## src/rtl/cam_pkg.sv

```systemverilog
// cam_pkg: shared FSM state type and default sizing for the DVP capture block.
//   No ports; imported by cam_sync_edge and cam_dvp_capture.
package cam_pkg;
    typedef enum logic [1:0] {IDLE, WAIT_FRAME, FRAME} state_t;
    localparam int DEF_SYNC_STAGES = 2;
    localparam int DEF_X_W = 10;
    localparam int DEF_Y_W = 9;
endpackage

```

## src/rtl/cam_sync_edge.sv

```systemverilog
// cam_sync_edge: N-stage synchronizer for one camera control line plus edge detect.
//   clk    in  sampling clock
//   rst_n  in  asynchronous active-low reset
//   din    in  asynchronous pin
//   lvl    out synchronized level
//   rise   out lvl went 0->1 this cycle
//   fall   out lvl went 1->0 this cycle
module cam_sync_edge
    import cam_pkg::*;
#(
    parameter int N       = DEF_SYNC_STAGES,
    parameter bit RST_VAL = 1'b0
) (
    input  logic clk,
    input  logic rst_n,
    input  logic din,
    output logic lvl,
    output logic rise,
    output logic fall
);
    logic [N-1:0] chain;
    logic         prev;

    always_ff @(posedge clk or negedge rst_n) begin
        if (!rst_n) begin
            chain <= {N{RST_VAL}};
            prev  <= RST_VAL;
        end else begin
            chain <= {chain[N-2:0], din};
            prev  <= chain[N-1];
        end
    end

    assign lvl  = chain[N-1];
    assign rise = lvl & ~prev;
    assign fall = ~lvl & prev;
endmodule

```

## src/rtl/cam_dvp_capture.sv

```systemverilog
// cam_dvp_capture: oversampled 8-bit DVP capture, byte pairs -> 16-bit x/y-tagged pixel stream.
//   CLOCK, RESET_N              sole clock, asynchronous active-low reset
//   cam_pclk/vsync/href/d       raw camera pins, sampled as data
//   enable                      capture enable (level)
//   pix_data/x/y/sof/valid      one-entry output register, pix_ready accepts
//   line_done, frame_done       1-cycle pulses at line / frame end inside a frame
//   overflow                    sticky: a pixel arrived while the output was stalled
module cam_dvp_capture
    import cam_pkg::*;
#(
    parameter int SYNC_STAGES = DEF_SYNC_STAGES,
    parameter int X_W         = DEF_X_W,
    parameter int Y_W         = DEF_Y_W,
    parameter bit VSYNC_POL   = 1'b1
) (
    input  logic           CLOCK,
    input  logic           RESET_N,
    input  logic           cam_pclk,
    input  logic           cam_vsync,
    input  logic           cam_href,
    input  logic [7:0]     cam_d,
    input  logic           enable,
    output logic [15:0]    pix_data,
    output logic [X_W-1:0] pix_x,
    output logic [Y_W-1:0] pix_y,
    output logic           pix_sof,
    output logic           pix_valid,
    input  logic           pix_ready,
    output logic           line_done,
    output logic           frame_done,
    output logic           overflow
);
    localparam logic [X_W-1:0] X_MAX = '1;
    localparam logic [Y_W-1:0] Y_MAX = '1;

    logic pclk_lvl, pclk_rise, pclk_fall;
    logic href_lvl, href_rise, href_fall;
    logic vs_lvl, vs_rise, vs_fall;
    logic unused_edges;

    cam_sync_edge #(.N(SYNC_STAGES), .RST_VAL(1'b0)) u_pclk (
        .clk(CLOCK), .rst_n(RESET_N), .din(cam_pclk),
        .lvl(pclk_lvl), .rise(pclk_rise), .fall(pclk_fall)
    );
    cam_sync_edge #(.N(SYNC_STAGES), .RST_VAL(1'b0)) u_href (
        .clk(CLOCK), .rst_n(RESET_N), .din(cam_href),
        .lvl(href_lvl), .rise(href_rise), .fall(href_fall)
    );
    // VSYNC resets to its non-blanking level so a pin already in blanking after
    // reset is never mistaken for a frame start.
    cam_sync_edge #(.N(SYNC_STAGES), .RST_VAL(!VSYNC_POL)) u_vsync (
        .clk(CLOCK), .rst_n(RESET_N), .din(cam_vsync),
        .lvl(vs_lvl), .rise(vs_rise), .fall(vs_fall)
    );

    assign unused_edges = &{1'b0, pclk_lvl, pclk_fall, href_rise, vs_lvl};

    // Data chain has the same depth as the control chains so d is aligned with pclk rise.
    logic [7:0] d_chain [SYNC_STAGES];
    logic [7:0] d_s;

    always_ff @(posedge CLOCK or negedge RESET_N) begin
        if (!RESET_N) begin
            for (int i = 0; i < SYNC_STAGES; i++) d_chain[i] <= '0;
        end else begin
            d_chain[0] <= cam_d;
            for (int i = 1; i < SYNC_STAGES; i++) d_chain[i] <= d_chain[i-1];
        end
    end

    assign d_s = d_chain[SYNC_STAGES-1];

    logic blank_enter, blank_leave;
    assign blank_enter = VSYNC_POL ? vs_rise : vs_fall;
    assign blank_leave = VSYNC_POL ? vs_fall : vs_rise;

    state_t         state;
    logic [X_W-1:0] x, px_x;
    logic [Y_W-1:0] y, px_y;
    logic           phase, px_stb, px_sof;
    logic [7:0]     hi;
    logic [15:0]    px_word;

    // Capture FSM; px_* is a one-cycle strobe carrying each freshly formed pixel.
    always_ff @(posedge CLOCK or negedge RESET_N) begin
        if (!RESET_N) begin
            state      <= IDLE;
            x          <= '0;
            y          <= '0;
            phase      <= 1'b0;
            hi         <= '0;
            px_stb     <= 1'b0;
            px_word    <= '0;
            px_x       <= '0;
            px_y       <= '0;
            px_sof     <= 1'b0;
            line_done  <= 1'b0;
            frame_done <= 1'b0;
        end else begin
            px_stb     <= 1'b0;
            line_done  <= 1'b0;
            frame_done <= 1'b0;
            if (!enable) begin
                state <= IDLE;
                phase <= 1'b0;
            end else begin
                case (state)
                    IDLE: state <= WAIT_FRAME;
                    WAIT_FRAME: begin
                        if (blank_leave) begin
                            state <= FRAME;
                            x     <= '0;
                            y     <= '0;
                            phase <= 1'b0;
                        end
                    end
                    FRAME: begin
                        // Blanking wins over any byte arriving in the same cycle.
                        if (blank_enter) begin
                            frame_done <= 1'b1;
                            state      <= WAIT_FRAME;
                        end else if (pclk_rise && href_lvl) begin
                            phase <= ~phase;
                            if (!phase) begin
                                hi <= d_s;
                            end else begin
                                px_stb  <= 1'b1;
                                px_word <= {hi, d_s};
                                px_x    <= x;
                                px_y    <= y;
                                px_sof  <= (x == '0) && (y == '0);
                                x       <= (x == X_MAX) ? x : x + 1'b1;
                            end
                        end
                        if (href_fall) begin
                            line_done <= 1'b1;
                            y         <= (y == Y_MAX) ? y : y + 1'b1;
                            x         <= '0;
                            phase     <= 1'b0;
                        end
                    end
                    default: state <= IDLE;
                endcase
            end
        end
    end

    logic ovf_clr;
    assign ovf_clr = (state == IDLE) && enable;

    always_ff @(posedge CLOCK or negedge RESET_N) begin
        if (!RESET_N) begin
            pix_valid <= 1'b0;
            pix_data  <= '0;
            pix_x     <= '0;
            pix_y     <= '0;
            pix_sof   <= 1'b0;
            overflow  <= 1'b0;
        end else begin
            if (px_stb && (!pix_valid || pix_ready)) begin
                pix_valid <= 1'b1;
                pix_data  <= px_word;
                pix_x     <= px_x;
                pix_y     <= px_y;
                pix_sof   <= px_sof;
            end else if (pix_valid && pix_ready) begin
                pix_valid <= 1'b0;
            end
            overflow <= ovf_clr ? 1'b0 : (overflow | (px_stb & pix_valid & ~pix_ready));
        end
    end
endmodule

```

## config.mk

```make
export PLATFORM = ihp-sg13g2
export DESIGN_NAME = cam_dvp_capture
export DESIGN_NICKNAME = d
export VERILOG_FILES = /design/src/rtl/cam_pkg.sv /design/src/rtl/cam_sync_edge.sv /design/src/rtl/cam_dvp_capture.sv
export SDC_FILE = /design/constraint.sdc
export NUM_CORES = 1
export LEC_CHECK = 0
export BUFFER_PORTS_ARGS = -buffer_cell sg13g2_buf_2
export CAP_MARGIN = 40
export CORE_MARGIN = 35
export CORE_UTILIZATION = 52
export DETAILED_ROUTE_END_ITERATION = 8
export PLACE_DENSITY = 0.87
export REMOVE_ABC_BUFFERS = 1
export SETUP_SLACK_MARGIN = 0.15
export SLEW_MARGIN = 20
export SYNTH_ARGS = -nofsm -noshare
export SYNTH_HDL_FRONTEND = slang
export SYNTH_SLANG_ARGS = --single-unit
```

## constraint.sdc

```tcl
create_clock -name CLOCK -period 1.2 [get_ports CLOCK]
set_clock_uncertainty 0.2 [all_clocks]
set_input_delay 0.24 -clock CLOCK [delete_from_list [all_inputs] [get_ports CLOCK]]
set_output_delay 0.24 -clock CLOCK [all_outputs]
set_load 0.005 [all_outputs]
```

* Word-level counts from Yosys, hierarchy flattened
Index checks and enable logic that the tools add are counted.
** Storage, ports and cells
- Register bits :: 132
- Logic and storage cells :: 111
** Operators by class
- Add/subtract/negate cells :: 2
- Eq/ne operators :: 16
- Muxes and demuxes :: 35
- Bitwise operators :: 14
- Reductions and logical operators :: 18
** Operators with widths (count)
- 2-to-1 mux 10 bit :: 6
- 2-to-1 mux 9 bit :: 3
- case mux 10 bit (2 select lines) :: 1
- 2-to-1 mux 1 bit :: 19
- != test 3 bit, second input constant :: 6
- case mux 9 bit (2 select lines) :: 1
- AND reduction 5 bit :: 3
- adder 10 x 1 -> 10 bit, second input constant :: 1
- equality test 10 bit, second input constant :: 1
- zero test 10 bit :: 1
- adder 9 x 1 -> 9 bit, second input constant :: 1
- equality test 9 bit, second input constant :: 1
- zero test 9 bit :: 1
- != test 4 bit, second input constant :: 2
- inverter 1 bit :: 7
- AND reduction 7 bit :: 1
- AND 1 bit :: 6
- 2-to-1 mux 2 bit :: 3
- != test 2 bit, second input constant :: 3
- case mux 2 bit (3 select lines) :: 1
- logical AND 1 bit :: 5
- AND reduction 4 bit :: 1
- nonzero test 2 bit :: 2
- != test 3 x 1 -> 1 bit, second input constant :: 1
- 8 further kinds :: 8

* Logic depth before layout (Yosys ltp)
Gate-level depths: netlist of the first run.
- Depth in word-level cells :: 8
- Mapped depth :: 7

* Cells and area by module
A second synthesis of the first run with hierarchy kept.
** Second synthesis, totals
- Cell total of the unflattened synthesis :: 383
- Area total of the unflattened synthesis :: 9540.1 µm²
** By module, submodules not included
- cam_dvp_capture :: instances 1, cells each 368, area an instance 9044.8 µm², sequential area each 6025.6 µm²
- cam_sync_edge :: instances 3, cells each 5, area an instance 165.1 µm², sequential area each 147.0 µm²

* Worst setup path before layout of the first run
No wires, ideal clock.
- Path kind :: register to register
- Start :: reg u_vsync.chain[1]
- End :: reg px_y[3]
- Library setup time :: 0.122 ns
- Arrival time :: 1.006 ns
- Data required time :: 0.878 ns
- Path slack :: -0.128 ns
- Cell stages (with the launch flop) :: 8
- Buffers on the path :: 3
- Cell sequence :: dfrbpq_1 > nor2b_1 > or4_1 > buf_2 > nor2_1 > buf_4 > buf_8 > mux2_1
** Between the ends
- Word-level cells in the longest chain between the ends :: 3
** RTL lines
- from (decl) :: RTL line cam_sync_edge.sv:21 : logic [N-1:0] chain;
- from (signal assigned) :: RTL line cam_sync_edge.sv:26 : chain <= {N{RST_VAL}};
- from (signal assigned) :: RTL line cam_sync_edge.sv:29 : chain <= {chain[N-2:0], din};
- AND 1 bit :: RTL line cam_sync_edge.sv:35 : assign rise = lvl & ~prev;
- inverter 1 bit (no source line)
- AND reduction 5 bit (no source line)
- to (signal assigned) :: RTL line cam_dvp_capture.sv:130 : px_y <= y;
- to (decl) :: RTL line cam_dvp_capture.sv:79 : logic [Y_W-1:0] y, px_y;
Every way passes these cells.
A chain may end at the register's enable or synchronous reset.

* Final worst setup path of the first run
- Start :: reg u_href.chain[1]
- End :: reg x[0]
** Between the ends
- Word-level cells in the longest chain between the ends :: 4
** RTL lines
- from (decl) :: RTL line cam_sync_edge.sv:21
- from (signal assigned) :: RTL line cam_sync_edge.sv:26
- from (signal assigned) :: RTL line cam_sync_edge.sv:29
- inverter 1 bit :: RTL line cam_sync_edge.sv:36 : assign fall = ~lvl & prev;
- AND 1 bit :: RTL line cam_sync_edge.sv:36
- != test 3 bit (no source line) or 2-to-1 mux 10 bit (tied branches)
- AND reduction 7 bit (no source line) or case mux 10 bit (2 select lines) (tied branches)
- to (signal assigned) :: RTL line cam_dvp_capture.sv:132 : x <= (x == X_MAX) ? x : x + 1'b1;
- to (decl) :: RTL line cam_dvp_capture.sv:78 : logic [X_W-1:0] x, px_x;
Several ways; a longest one is shown, not always the timed one.

==> results of run 1 <==
[worst max path at each step]
stage | from | endpoint | slack (ns) | depth (start not counted)
2_1_floorplan | state[1] | px_sof | -1.25 | 4
3_3_place_gp | u_vsync.chain[1] | x[4] | -0.13 | 6
3_5_place_dp | u_vsync.chain[1] | x[7] | -0.21 | 6
4_1_cts | u_pclk.chain[1] | x[7] | -0.15 | 6
5_1_grt | u_href.chain[1] | x[0] | -0.32 | 8
6_report | u_href.chain[1] | x[0] | -0.28 | 8
[stage by stage]
step | hold slack, ns | setup TNS [ns] | total power, mW | worst slack, ns
after detailed placement | -0.0158 | -11.29 | 6.51 | -0.208
after floorplan | -0.0164 | -69.90 | 6.30 | -1.25
after CTS | 0.000621 | -6.28 | 9.76 | -0.147
final | -0.00470 | -12.12 | 9.91 | -0.283
after global placement | -0.0156 | -7.99 | 6.49 | -0.133
after global routing | 0.00520 | -14.21 | 10.1 | -0.319
[layer usage]
metal   vias to the layer above  share of wire [%]
Metal4                        2                 12
Metal1                     2049                  -
Metal3                      339                 35
Metal5                        -              0.038
Metal2                     2046                 53
[cell usage after synthesis, drive strengths merged (5+ instances only)]
cell,instances,area [um^2]
nor3,9,88.9
and2,5,45.4
mux2,85,1540
o21ai,10,90.7
dfrbpq,132,6470
inv,15,81.6
nand3,10,90.7
nor2b,7,63.5
buf,15,180
a21oi,10,90.7
nand2,20,145
nor4,12,142
nand2b,13,118
a21o,7,88.9
nor2,15,109
nand4,5,54.4
[cell families after synthesis]
kind of cell | count (synthesis)
muxes | 85
and+or+nand+nor | 104
DFF | 132
buffers and inverters | 30
AOI/OAI and AO/OA | 33
[final cells by class]
| class | count | area [um^2] |
|---|---|---|
| sequential | 132 | 6500 |
| fill | 589 | 4410 |
| timing repair buffer | 253 | 3020 |
| multi-input combinational | 222 | 3010 |
| clock buffer | 49 | 856 |
| inverter | 15 | 81.6 |
| clock inverter | 4 | 21.8 |
[sequential cells by signal, indices dropped and copies added, names as in the netlist, 2 cells and up]
register / flops
x: 10
pix_x: 10
u_href.chain: 2
pix_y: 9
state: 2
y: 9
d_chain: 8
u_vsync.chain: 2
px_word: 16
px_y: 9
pix_data: 16
px_x: 10
hi: 8
d_s: 8
u_pclk.chain: 2
[layout by cell type, fill, tap and decap left out, drive strengths merged]
master         n
buf          282
dfrbpq       132
mux2          85
dlygate4sd3   20
nand2         20
inv           19
nor2          15
nand2b        13
nor4          12
o21ai         10
nand3         10
a21oi         10
nor3           9
a21o           7
nor2b          7
and2           5
nand4          5
a221oi         3
a22oi          3
and4           2
and3           2
or2            2
or4            1
or3            1
[power by group]
group	internal, mW	switching (mW)
Clock	1.99	1.32
Sequential	6.07	0.0547
Combinational	0.198	0.277
Total	8.26	1.65
[timing repair]
item | in CTS | in global routing
setup buffers | 41 | 28
resized for setup | 55 | 54
cloned | 0 | 0
setup endpoints to repair | 142 | 158
hold buffers | 20 | 1
pin swaps | 14 | 25
endpoints found under the hold margin | 38 | 2
[worst max-delay path: cells and delay by family (launching register included)]
kind	cells	cell delay, ns
buffers and inverters	3	0.27
AO/OA/AOI/OAI	2	0.20
flip-flops	1	0.20
AND/OR/NAND/NOR	3	0.50
==> results.txt, run 1 <==
First-pass GRT wire length: 32.7 mm
Wire length on Metal4: 2.85 mm
Antenna violations before repair: 0
Initial Util: 53.5%
Crit-path max FO: 5
Simple-Gate Fraction of Synth Area: 9.99%
Final GP Congestion: 0.491
Violated checks: hold timing, fanout limit, setup timing
Path depth of the worst reg2reg path: 8
CP arrival: 1.59 ns
Final HPWL DP: 12.2 mm
Average routed wire per standard cell: 34.9 um
Cell Chain, Critical Path: nand2_2 > or4_1 > buf_2 > buf_1 > buf_1 > o21ai_1 > a21oi_1 > or2_1
Most frequent CP cell: buf_1
# setup viols final: 65
XOR/XNOR share of the synthesized area: 0%
H-tree levels: 5
Hold Path Depth: 0
Final cycle utilization of the critical path: 124%
Total gr overflow: 0
Metal2 Routed Length: 12.5 mm
Compound-Gate Fraction of Synth Area: 3.62%
Via total after detailed routing: 4436
Tap Count: 0
Number of global-route vias before repair: 4309
Gate Count Post-Synth: 384
R2R Setup Slk: -0.28 ns
Peak Freq: 674 MHz
Fin worst setup slack: -0.283 ns
Max-fanout violation count: 1
Largest net degree at the start of global routing: 17
Detail-routed via count per cell: 6.57
# DRC: 0
Ys Warns: 1
WHS: -0.00470 ns
IO Port Bufs: 54
CTS tree: done
Nets@finish: 688
Worst setup SP type: register
Register area share after synthesis: 67.6%
Post-DP Area: 11000 um^2
Die Area: 42300 um^2
Placeable core area: 17900 um^2
I/O pin count: 55
Max-cap check violation count: 0
Antenna viol nets, final: 0
Vert. Die Dim: 206 um
PD cells: 734 nW/um^2
VDD IR-drop max: 10.7 mV
Die span in x: 206 um
Placed cells: 533
Initial DRC Count: 489
GRT Total Usage: 6.86%
Metal3 Wirelength: 8.15 mm
Final hold violation count: 2
Layout cell share with drive strength beyond 1: 33.5%
Routed Wire Length: 23.5 mm
Area delta synth->final: 41.0%
N_diodes: 0
Grt Metal4 use: 0.935%
RSZ-0062 raised after global routing: true
CTS buffer count: 49
Initial DRT Pass Iterations: 5
Outcome: finished, violations left
Synth cell types: 28
Mean Syn Cell Area: 24.9 um^2
CTS sink cnt: 132
Post-synthesis mux area share: 16.1%
Synth Flop Type: dfrbpq_1
Largest family of logic cells by synthesized area: multiplexers
Hold Path Class: reg -> reg
RR Endpoint: x[0]
Worst slew pin tran: 0.301 ns
Mapped cell area: 9570 um^2
Min Tclk post-route: 1.48 ns
Metal3 Track Usage GR: 8.60%
Post-layout util: 75.4%
Worst path required time: 1.31 ns
WHS Endpoint: d_s[3]
Max-slew violations: 0
Slowest CP cell: or4_1
Worst-path clk slew: 0.04 ns
Worst Setup Path Type: reg -> reg
CP Capture Type: register
Yosys reg bits: 132
Metal2 usage: 19.1%
Clock Tree Root: buf_4
Non-Filler Instances: 675
R2R Path Start: u_href.chain[1]
Rel. slew slack: 88.0%
Clock Latency Late Sink: 0.44 ns
GRT busiest layer: Metal2
Cell row count: 35
Hold_sp: d_chain[11]
Critical Path Max Stage Delay: 0.31 ns
Maximum clock path buffer count: 3
Leak: 423 nW
Post-layout instance area: 13500 um^2
No activity file was read; power rests on OpenSTA's default activity.
==> inputs of run 2 (changes only) <==
Settings changed: CORE_UTILIZATION 52 to 57, PLACE_DENSITY 0.87 to 0.9, SETUP_SLACK_MARGIN 0.15 to 0.02.
Clock period 1.2 ns to 1.46 ns, I/O delays scaled along.
==> run 2 against run 1 <==
The flow finishes with violations (fanout limit). Critical path depth decreased by 3. Flip-flop and latch count unchanged. Register-to-register slack improved by 0.31 ns. Power decreased by 19%. Sequential power decreased by 18%. Design area decreased by 12%. Utilization decreased by 1.5 points. Largest power group unchanged. Highest routed layer unchanged.
==> results.txt, run 2 (synthesized netlist as in run 1, its figures left out) <==
Layout cell share with drive strength beyond 1: 24.9%
IO Port Bufs: 54
H-tree levels: 5
Antenna violations before repair: 0
CTS tree: done
FF/Latch Area: 6470 um^2
Via total after detailed routing: 3596
Worst path required time: 1.57 ns
Detail-routed via count per cell: 6.40
CP Capture Type: register
Post-layout instance area: 11900 um^2
GRT Total Usage: 5.64%
Max-slew violations: 0
Power Total: 8.00 mW
Routed Wire Length: 17.1 mm
# DRC: 0
Min Tclk post-route: 1.43 ns
Number of global-route vias before repair: 3707
N_diodes: 0
Worst-path clk slew: 0.04 ns
Rel. slew slack: 89.4%
VDD IR-drop max: 10.2 mV
Initial DRT Pass Iterations: 4
Multi-input logic area: 2910 um^2
Final cycle utilization of the critical path: 98.1%
Die Area: 39800 um^2
First-pass GRT wire length: 25.7 mm
Place WS: 0.0251 ns
Most frequent cells in the layout: dfrbpq_1, mux2_1, buf_2
Tap Count: 0
Total gr overflow: 0
Worst slew pin tran: 0.265 ns
Worst Setup Path Type: reg -> reg
Largest net degree at the start of global routing: 17
Final hold violation count: 0
PD cells: 672 nW/um^2
Top Registers: pix_data (16), px_word (16)
CP arrival: 1.54 ns
Cell row count: 33
Max-fanout violation count: 1
Average routed wire per standard cell: 30.4 um
Maximum clock path buffer count: 3
Clock Tree Root: buf_4
Worst setup SP type: register
# setup viols final: 0
Crit-path max FO: 7
Fin worst setup slack: 0.0274 ns
Nets@finish: 575
CTS buffer count: 49
Setup_tns: 0 ns
Antenna viol nets, final: 0
Commonest non-fill, non-tap cell in the layout: dfrbpq_1
Leak: 367 nW
Vert. Die Dim: 200 um
Post-DP Area: 10500 um^2
Peak Freq: 698 MHz
Fillers: 594
Initial Util: 59.4%
Initial DRC Count: 254
Die span in x: 200 um
Final HPWL DP: 11.5 mm
Area delta synth->final: 24.3%
Max-cap check violation count: 0
Final GP Congestion: 0.494
Placeable core area: 16100 um^2
Outcome: finished, violations left
CTS sink cnt: 132
Clock Latency Late Sink: 0.43 ns
RSZ-0062 raised after global routing: true
WHS: 0.000427 ns
Violated checks: fanout limit
I/O pin count: 55
Hold Path Class: reg -> reg
==> run 2: final cells by class <==
cell class / instances / area share [%]
Clock buffer: 49 / 7.20
Clock inverter: 4 / 0.183
Inverter: 15 / 0.686
Multi-Input combinational cell: 222 / 24.5
Sequential cell: 132 / 54.3
Timing Repair Buffer: 140 / 13.1
==> run 2: critical path: stages, from the launching register on <==
cell and delay [ns]:
dfrbpq_1 0.29, nand3_1 0.24, or3_1 0.19, nor4_2 0.17, and3_1 0.18, nor3_1 0.04
==> run 2: power breakdown <==
group / internal, mW / total [mW] / switching (mW)
clock network: 1.63 / 2.67 / 1.04
registers: 4.98 / 5.03 / 0.0447
logic: 0.128 / 0.298 / 0.170
total: 6.75 / 8.00 / 1.25
==> run 2: what timing repair did <==
action,CTS,global route
gates resized for setup,0,17
hold buffers,22,0
setup buffers,0,3
pin swaps,0,3
endpoints found under the hold margin,27,0
setup endpoints to repair,1,52
==> run 2: final timing paths <==
path	startpoint	to	slack (ns)	depth (start not counted)
min in group asynchronous	RESET_N	u_pclk.chain[1]	0.32	2
setup / recovery	x[0]	x[8]	0.03	5
hold reg to reg	d_chain[11]	d_s[3]	0.0004	0
max in group asynchronous	RESET_N	pix_y[3]	0.18	5
hold / removal	d_chain[11]	d_s[3]	0.0004	0
setup reg to reg	x[0]	x[8]	0.03	5
==> run 2: per-stage QoR <==
step | utilization, % | instances
floorplan | - | 369
global placement | 65.3 | 483
detailed placement | 65.3 | 484
CTS | 73.0 | 559
global route | 73.9 | 562
finish | 73.9 | 562
==> run 2: routing by layer <==
metal / routed length, um / vias up / global-route usage [%] / part of all wire (%)
Metal5: 40 / - / 0 / 0.23
Metal4: 493 / 4 / 0 / 2.9
Metal1: - / 1828 / - / -
Metal3: 6880 / 94 / 8.28 / 40
Metal2: 9640 / 1670 / 15.0 / 57
==> inputs of run 3 (changes only) <==
Settings changed: CORE_ASPECT_RATIO set to 1.75.
==> run 3 against run 2 <==
The flow finishes with violations (hold timing, fanout limit, setup timing). Flip-flop and latch count unchanged. Worst setup slack got worse by 0.030 ns. Sequential power about the same. First-iteration DRC count increased by 6.7%. Wire length increased by 9.7%. Sequential share of layout area decreased by 3.3 points. Critical path depth unchanged. Cell count increased by 2.5%. Fmax decreased by 2.1%. Power increased by 24%. Global-route usage increased by 0.39 points.
==> results.txt, run 3 (synthesized netlist as in run 1, its figures left out) <==
Commonest non-fill, non-tap cell in the layout: dfrbpq_1
Initial DRC Count: 271
First-pass GRT wire length: 27.6 mm
Outcome: finished, violations left
CTS sink cnt: 132
N_diodes: 0
RSZ-0062 raised after global routing: true
RR Endpoint: x[8]
Placed cells: 489
Final cycle utilization of the critical path: 100%
R2R Path Start: x[6]
Rel. slew slack: 89.5%
Total gr overflow: 0
Most frequent cells in the layout: dfrbpq_1, mux2_1, buf_2
Worst-path clk slew: 0.02 ns
Antenna viol nets, final: 0
Die Area: 40600 um^2
Violated checks: hold timing, fanout limit, setup timing
Slowest CP cell: nand3_1
WHS Endpoint: u_pclk.chain[1]
Fillers: 520
Post-layout util: 77.9%
Initial Util: 58.8%
Worst path required time: 1.49 ns
Nets@finish: 589
Cell Chain, Critical Path: nand3_1 > or3_1 > nor4_2 > nor2_1 > nor3_1
Layout cell share with drive strength beyond 1: 26.9%
Path depth of the worst reg2reg path: 5
Via total after detailed routing: 3777
Hold_sp: u_pclk.chain[0]
CP arrival: 1.49 ns
Cell row count: 44
Fin worst setup slack: -0.00265 ns
Largest net degree at the start of global routing: 17
Clock Latency Late Sink: 0.36 ns
H-tree levels: 5
Leak: 360 nW
Routed Wire Length: 18.7 mm
Clock Tree Root: buf_8
Area delta synth->final: 32.5%
Final GP Congestion: 0.498
Wire length on Metal4: 1.23 mm
Detail-routed via count per cell: 6.56
CP Capture Type: register
Placeable core area: 16300 um^2
Peak Freq: 684 MHz
Max-fanout violation count: 1
Final hold violation count: 1
Worst setup SP type: register
FF/Latch Area: 6480 um^2
Average routed wire per standard cell: 32.5 um
Place WS: -0.0559 ns
Vert. Die Dim: 241 um
Final HPWL DP: 12.3 mm
Multi-input logic area: 2940 um^2
Power Total: 9.92 mW
Top Registers: pix_data (16), px_word (16)
Number of global-route vias before repair: 3821
Antenna violations before repair: 0
Critical path buffers and inverters: 0
Worst Setup Path Type: reg -> reg
IO Port Bufs: 54
Min Tclk post-route: 1.46 ns
GRT Total Usage: 6.03%
Max-slew violations: 0
Metal2 Routed Length: 10.4 mm
Worst slew pin tran: 0.263 ns
Metal3 Wirelength: 7.05 mm
Maximum clock path buffer count: 3
WHS: -0.00354 ns
VDD IR-drop max: 8.24 mV
R2R Setup Slk: -0.003 ns
CTS buffer count: 49
PD cells: 782 nW/um^2
Die span in x: 168 um
CP top delay family: simple AND/OR/NAND/NOR gates
# DRC: 0
Initial DRT Pass Iterations: 4
Max-cap check violation count: 0
Hold Path Depth: 0
I/O pin count: 55
CTS tree: done
Tap Count: 0
Non-Filler Instances: 576
Crit-path max FO: 6
# setup viols final: 1
Hold Path Class: reg -> reg
Top sig layer: Metal5
Post-layout instance area: 12700 um^2
Post-DP Area: 10500 um^2
Critical Path Max Stage Delay: 0.27 ns
## run 3: cell count changes in the layout (fill, tap and decap cells not counted), sizes merged
cell	before	now
dlygate4sd3	22	21
buf	167	182
## run 3: final cells by class
type / count / area share [%]
repair buffers: 154 / 13.0
inverters: 15 / 0.644
multi-input cells: 222 / 23.2
flip-flops and latches: 132 / 51.1
clock inverters: 4 / 0.172
clock buffers: 49 / 11.9
## run 3: what timing repair did
action                                  4_1_cts  5_1_grt
hold buffers                                 21        0
endpoints found under the setup margin       33       35
setup buffers                                 4        9
pin swaps                                     2        9
endpoints found under the hold margin        22        0
resized for setup                            12       22
## run 3: how the worst max path moves through the flow
stage,from,slack [ns],to,cells after the start
finish,x[6],-0.003,x[8],5
global route,x[6],-0.09,x[8],5
CTS,u_href.prev,0.01,y[3],7
detailed placement,u_href.chain[1],-0.06,px_x[2],6
global placement,u_vsync.chain[1],0.01,px_x[6],6
floorplan,state[1],-0.99,px_sof,4
## run 3: report_power, final
group | internal [mW] | switching [mW] | total (mW)
clock network | 3.25 | 1.31 | 4.56
logic | 0.133 | 0.176 | 0.309
registers | 5.00 | 0.0532 | 5.06
total | 8.39 | 1.54 | 9.92
## run 3: per-stage QoR
stage | TNS (ns) | hold WS (ns)
2_1_floorplan | -47.53 | -0.0164
3_3_place_gp | 0 | -0.0155
3_5_place_dp | -0.398 | -0.0158
4_1_cts | 0 | 0.000402
5_1_grt | -0.215 | 0.00385
6_report | -0.00265 | -0.00354
## run 3: layer usage
layer | vias up | GRT usage (%)
Metal1 | 1846 | -
Metal2 | 1760 | 16.4
Metal3 | 169 | 8.26
Metal4 | 2 | 0.391
Metal5 | - | 0
